### config.mk
export PLATFORM = asap7
export DESIGN_NAME = serial_add_ctrl
export DESIGN_NICKNAME = d
export VERILOG_FILES = /design/src/rtl/serial_add_ctrl.sv
export SDC_FILE = /design/constraint.sdc
export NUM_CORES = 1
export LEC_CHECK = 0
export BUFFER_PORTS_ARGS = -buffer_cell BUFx2_ASAP7_75t_R
export CAP_MARGIN = 25
export CORE_ASPECT_RATIO = 2
export CORE_UTILIZATION = 42
export CORNER = BC
export CTS_CLUSTER_SIZE = 8
export DETAILED_ROUTE_END_ITERATION = 8
export PLACE_DENSITY = 0.7
export SETUP_SLACK_MARGIN = 10.0
export SLEW_MARGIN = 20
export SYNTH_ARGS = -nofsm -noshare
export SYNTH_HDL_FRONTEND = slang
export SYNTH_SLANG_ARGS = --single-unit
### constraint.sdc
# times in ps, capacitances in fF
create_clock -name clk -period 270 [get_ports clk]
set_clock_uncertainty 5 [all_clocks]
set_input_delay 0 -clock clk [delete_from_list [all_inputs] [get_ports clk]]
set_output_delay 0 -clock clk [all_outputs]
set_load 2 [all_outputs]
### src/rtl/serial_add_ctrl.sv
// Bit-serial adder controller: one full-adder slice plus carry flop, LSB first, one bit per clock.
// Optional SERIAL_ADD_OVF_EN macro adds a signed-overflow output `ovf`.
module serial_add_ctrl #(
  parameter int WIDTH = 4
) (
  input  logic             clk,
  input  logic             reset,
  input  logic             start,
  input  logic [WIDTH-1:0] a_in,
  input  logic [WIDTH-1:0] b_in,
  input  logic             cin,
  output logic             busy,
  output logic             done,
  output logic [WIDTH-1:0] sum,
  output logic             cout
`ifdef SERIAL_ADD_OVF_EN
  ,
  output logic             ovf
`endif
);

  localparam int CW = (WIDTH > 1) ? $clog2(WIDTH) : 1;
  localparam logic [CW-1:0] LAST = CW'(WIDTH - 1);

  typedef enum logic [1:0] {
    IDLE,
    SHIFT,
    DONE
  } state_t;

  state_t           state;
  state_t           next_state;
  logic [WIDTH-1:0] a_sh;
  logic [WIDTH-1:0] b_sh;
  logic [WIDTH-1:0] acc;
  logic             carry;
  logic [CW-1:0]    cnt;
  logic             sum_bit;
  logic             carry_nxt;
`ifdef SERIAL_ADD_OVF_EN
  logic             carry_msb;
`endif

  // The single full-adder slice.
  assign sum_bit   = a_sh[0] ^ b_sh[0] ^ carry;
  assign carry_nxt = (a_sh[0] & b_sh[0]) | (a_sh[0] & carry) | (b_sh[0] & carry);
  assign busy      = (state != IDLE);

  // NOTE: sequential state uses non-blocking assignments so every flop samples pre-edge values.
  always_ff @(posedge clk) begin
    if (!reset) state <= IDLE;
    else        state <= next_state;
  end

  // NOTE: next_state is defaulted first so no path through the case leaves it unassigned (no latch).
  always_comb begin
    next_state = state;
    unique case (state)
      IDLE:    if (start) next_state = SHIFT;
      SHIFT:   if (cnt == LAST) next_state = DONE;
      DONE:    next_state = IDLE;
      default: next_state = IDLE;
    endcase
  end

  // NOTE: operand and accumulator registers are reset too, so no X ever reaches the adder slice.
  always_ff @(posedge clk) begin
    if (!reset) begin
      a_sh      <= '0;
      b_sh      <= '0;
      acc       <= '0;
      carry     <= 1'b0;
      cnt       <= '0;
      done      <= 1'b0;
      sum       <= '0;
      cout      <= 1'b0;
`ifdef SERIAL_ADD_OVF_EN
      carry_msb <= 1'b0;
      ovf       <= 1'b0;
`endif
    end else begin
      done <= 1'b0;
      unique case (state)
        IDLE: begin
          if (start) begin
            a_sh  <= a_in;
            b_sh  <= b_in;
            carry <= cin;
            cnt   <= '0;
          end
        end
        SHIFT: begin
          a_sh  <= a_sh >> 1;
          b_sh  <= b_sh >> 1;
          acc   <= {sum_bit, acc[WIDTH-1:1]};
          carry <= carry_nxt;
          cnt   <= cnt + 1'b1;
`ifdef SERIAL_ADD_OVF_EN
          // Carry entering the MSB slice, kept for the overflow compare.
          if (cnt == LAST) carry_msb <= carry;
`endif
        end
        DONE: begin
          // Result registers are separate from acc so partial sums never show on sum/cout.
          sum  <= acc;
          cout <= carry;
          done <= 1'b1;
`ifdef SERIAL_ADD_OVF_EN
          ovf  <= carry_msb ^ carry;
`endif
        end
        default: ;
      endcase
    end
  end

endmodule

## Word-level counts from Yosys, hierarchy flattened

Index checks and enable logic that the tools add are counted.
Widths: inputs -> output; s select.

- Logic and storage cells: 39
- Register bits: 23
- Output and inout port bits: 7

- Mux-type cells: 12
- Eq/ne operators: 5
- Reduce and logical (&&, ||, !) cells: 5
- Bitwise logic cells: 7
- $add $sub $neg: 1

Operator list:

| operator | count |
|---|---|
| $pmux 4 s2 | 2 |
| $mux 4 | 2 |
| $pmux 2 s2 | 2 |
| $mux 2 | 3 |
| $eq 2x2->1 const B | 2 |
| $ne 2x2->1 const B | 2 |
| $reduce_and 2->1 | 2 |
| $reduce_bool 2->1 | 2 |
| $and 1x1->1 | 3 |
| $add 2x1->2 const B | 1 |
| $eq 2x1->1 const B | 1 |
| $logic_not 2->1 | 1 |
| $mux 1 | 2 |
| $or 1x1->1 | 2 |
| $pmux 1 s2 | 1 |
| $xor 1x1->1 | 2 |

## Logic depth before layout (Yosys ltp)

- Depth in word-level cells: 4
- Gate-level depth with buffers: 6
- Mapped depth without buffers: 5

## Worst setup path after synthesis

OpenSTA, ideal clock, no wires.

- Kind: register -> register
- Start: register state[0]
- End: register cnt[1]
- Library setup time: 15.1 ps
- Cell stages (with the launch flop): 6
- Setup slack: 118.6 ps
- Data arrival time: 131.4 ps
- Required time: 249.9 ps
- Clock period less this slack: 151.4 ps
- Cells stage by stage: DFFHQNx1 > INVx4 > BUFx12f > OAI21x1 > OA21x2 > OA21x2

- Word-level cells in the longest chain between the ends: 3

RTL lines:

| item | RTL line | source |
|---|---|---|
| start: declaration | 31 | `state_t state;` |
| start signal: assignment | 52 | `else state <= next_state;` |
| $eq 2x1->1 or $logic_not 2->1 (tied branches) | 83 | `unique case (state)` |
| $reduce_bool 2->1 (no source line) or $ne 2x2->1 (tied branches) | - |  |
| $reduce_and 2->1 (no source line) | - |  |
| end signal: assignment | 97 | `cnt <= cnt + 1'b1;` |
| end: declaration | 37 | `logic [CW-1:0] cnt;` |

Several ways; a longest one is shown, not always the timed one.
A chain may end at the register's enable or synchronous reset.

## Worst setup path after layout

Ends and elaborated chain as after synthesis.

==> impl_metrics.toml <==
[logic_synthesis]
ys_seq_area_frac = 0.444
ys_ff_latch = 23
ys_types = 22
avgSynthCellArea_um2 = 0.136
yosys_warnings = 1
syn_inst = 111
synthesis.area_um2 = 15.1
synth_nets = 124

[floorplan]
core_area_um2 = 35.3
boundaryPins = 19
die_h_um = 10.5
rows = 31
die_area_um2 = 65.4
initial_core_util = 0.429
die_w_um = 6.24

[critical_path]
critical_path.max_stage_delay_ps = 73
crit_path_end_kind = "register"
crit_path_start_kind = "register"
crit_path_cell_trace = "INVx4 -> OAI21x1 -> OA21x2 -> OA21x2"
crit_fanout = 12
critical_path_class = "register to register"
crit_arrival_ps = 210
crit_top_cell = "OA21x2"
required_ps = 295
slowest_stage = "DFFHQNx1"

[layout]
final_nets = 164
drive_gt1_frac = 0.473
stdcell_count = 212
ff_latch_area_um2 = 6.71
syn_to_final_growth_pct = 29.4
fill_cells = 209
diodes = 0
multi_input_area_um2 = 6.84

[sta]
rsz0062_at_grt = "no"
timing.final.ws_setup_ps = 85.6
fmax_ghz = 5.42
hold_violations = 4
hold_slack_ps = -0.846
fin_crit_ps = 184
tns_ps = 0
maxSlewViolCount = 0
setup_violations = 0
fin_crit_sh = 0.683
worst_pin_slew_ps = 88.3
maxSlewHeadroom = 0.724

[detailed_routing]
m3_length_um = 159
drt_first_iter_violations = 16
first_pass_iters = 2
vias = 1066
wl_per_cell_um = 1.30
post-route-drc-count = 0
wl_m2_um = 86
wirelength_um = 275
wl_m4_um = 21
vias_per_cell = 5.03
ant_nets = 0

[clocking]
cts_sinks = 23
cts_setup_buffers = 0
clock_path_buffers = 2
cts_buffers = 3
clock_latency_ps = 37
cts_root_buffer = "BUFx2"
htreeDepth = 1
cts_tree = "done"
cts.clk_slew.worst_paths_ps = 31
cts-resized-gates = 0

[grt]
grt_first_pass_wirelength_um = 456
overflow = 0
grt_max_degree = 18
grt_usage = 0.0557
grt_pass1_vias = 1114

[power_and_ir_drop]
cellPowerDensity_mw_per_mm2 = 12700
leakagePower_nw = 10.9
finalPower_mw = 0.248
vdd_ir_drop_max_mv = 3.17

[placed_design]
dp.cells = 185
port_buffers = 18
finalWeightedCongestion = 0.489
post-dp-hpwl_um = 193
dp_slack_ps = 82.9

[min_path]
min_path_type = "primary input to register"

[run_status]
violations = "negative hold slack"
status = "finished, violations left"

[run]
maxCapViolCount = 0
state kept, by name (all words and copies together) (netlist names):
register	count
a_sh	4
b_sh	4
carry	1
acc	4
cnt	2
state	2
cout	1
sum	4
done	1
metrics by stage:
stage / utilization / cell area (µm²) / hold WS (ps)
2_1_floorplan: - / 15.1 / 3.31
3_3_place_gp: 0.499 / 17.6 / 17.2
3_5_place_dp: 0.499 / 17.6 / 17.0
4_1_cts: 0.555 / 19.6 / 0.394
5_1_grt: 0.555 / 19.6 / 0.761
6_report: 0.555 / 19.6 / -0.846
cells in the mapped netlist, drive strengths merged:
cell	instances	share of area
OA211	10	0.077
OA21	11	0.074
AOI221	6	0.081
FA	1	0.014
BUF	6	0.042
DFFHQN	23	0.44
AND4	3	0.020
AND2	1	0.0058
INV	20	0.062
OAI21	1	0.0077
NOR2	2	0.012
AND3	3	0.017
NAND2	10	0.062
AO21	11	0.064
OR2	1	0.0058
OR3	1	0.0058
OR4	1	0.0068
per-layer routing:
layer / track usage / share of wire / vias to the layer above
M1: - / - / 455
M2: 0.0925 / 0.31 / 557
M3: 0.133 / 0.58 / 40
M4: 0.0221 / 0.076 / 14
M5: 0.0177 / 0.029 / 0
M6: 0 / 0 / 0
M7: 0 / 0 / -
cells in the final DEF (no fill, tap or decap):
cell	count
BUFx2	45
DFFHQNx1	23
INVx1	18
AO21x1	11
OA21x2	11
OA211x2	10
NAND2x1	9
AOI221x1	6
AND4x1	3
AND3x1	3
NOR2x1	2
INVx4	1
NAND2x2	1
OR2x2	1
OAI21x1	1
AND2x2	1
OR3x1	1
INVx2	1
OR4x1	1
FAx1	1
where the power goes:
group	leakage, nW	switching [mW]	internal, mW
clock network	0.174	0.0406	0.0199
registers	3.73	0.00538	0.136
logic	6.99	0.0223	0.0238
worst max-delay path: cells and delay by family, from the launching register on:
family	cells	cell delay, ps
compound gates	3	76
flops	1	73
buf+inv	1	22
kinds of logic after synthesis:
family / synth area share
compound gates: 0.304
flops: 0.444
simple gates: 0.135
buf+inv: 0.104
fa+ha+maj: 0.0135
cell type report:
class	instances	area share
repair buffers	41	0.153
well taps	62	0.0924
clock buffers	4	0.0149
multi-input cells	62	0.349
flip-flops and latches	23	0.343
inverters	20	0.0477
repair_timing:
item | 4_1_cts | 5_1_grt
hold endpoints to repair | 19 | 0
endpoints found under the setup margin | 0 | 0
hold buffers | 23 | 0
worst paths after layout:
kind | slack [ps] | cells after the start | endpoint | start
worst min register to register | 39 | 1 | a_sh[0] | a_sh[0]
worst max-delay path | 86 | 4 | cnt[1] | state[0]
worst min-delay path | -0.8 | 5 | b_sh[2] | b_in[2]
worst max register to register | 86 | 4 | cnt[1] | state[0]
Note: power is estimated with default switching activity, not from simulation.
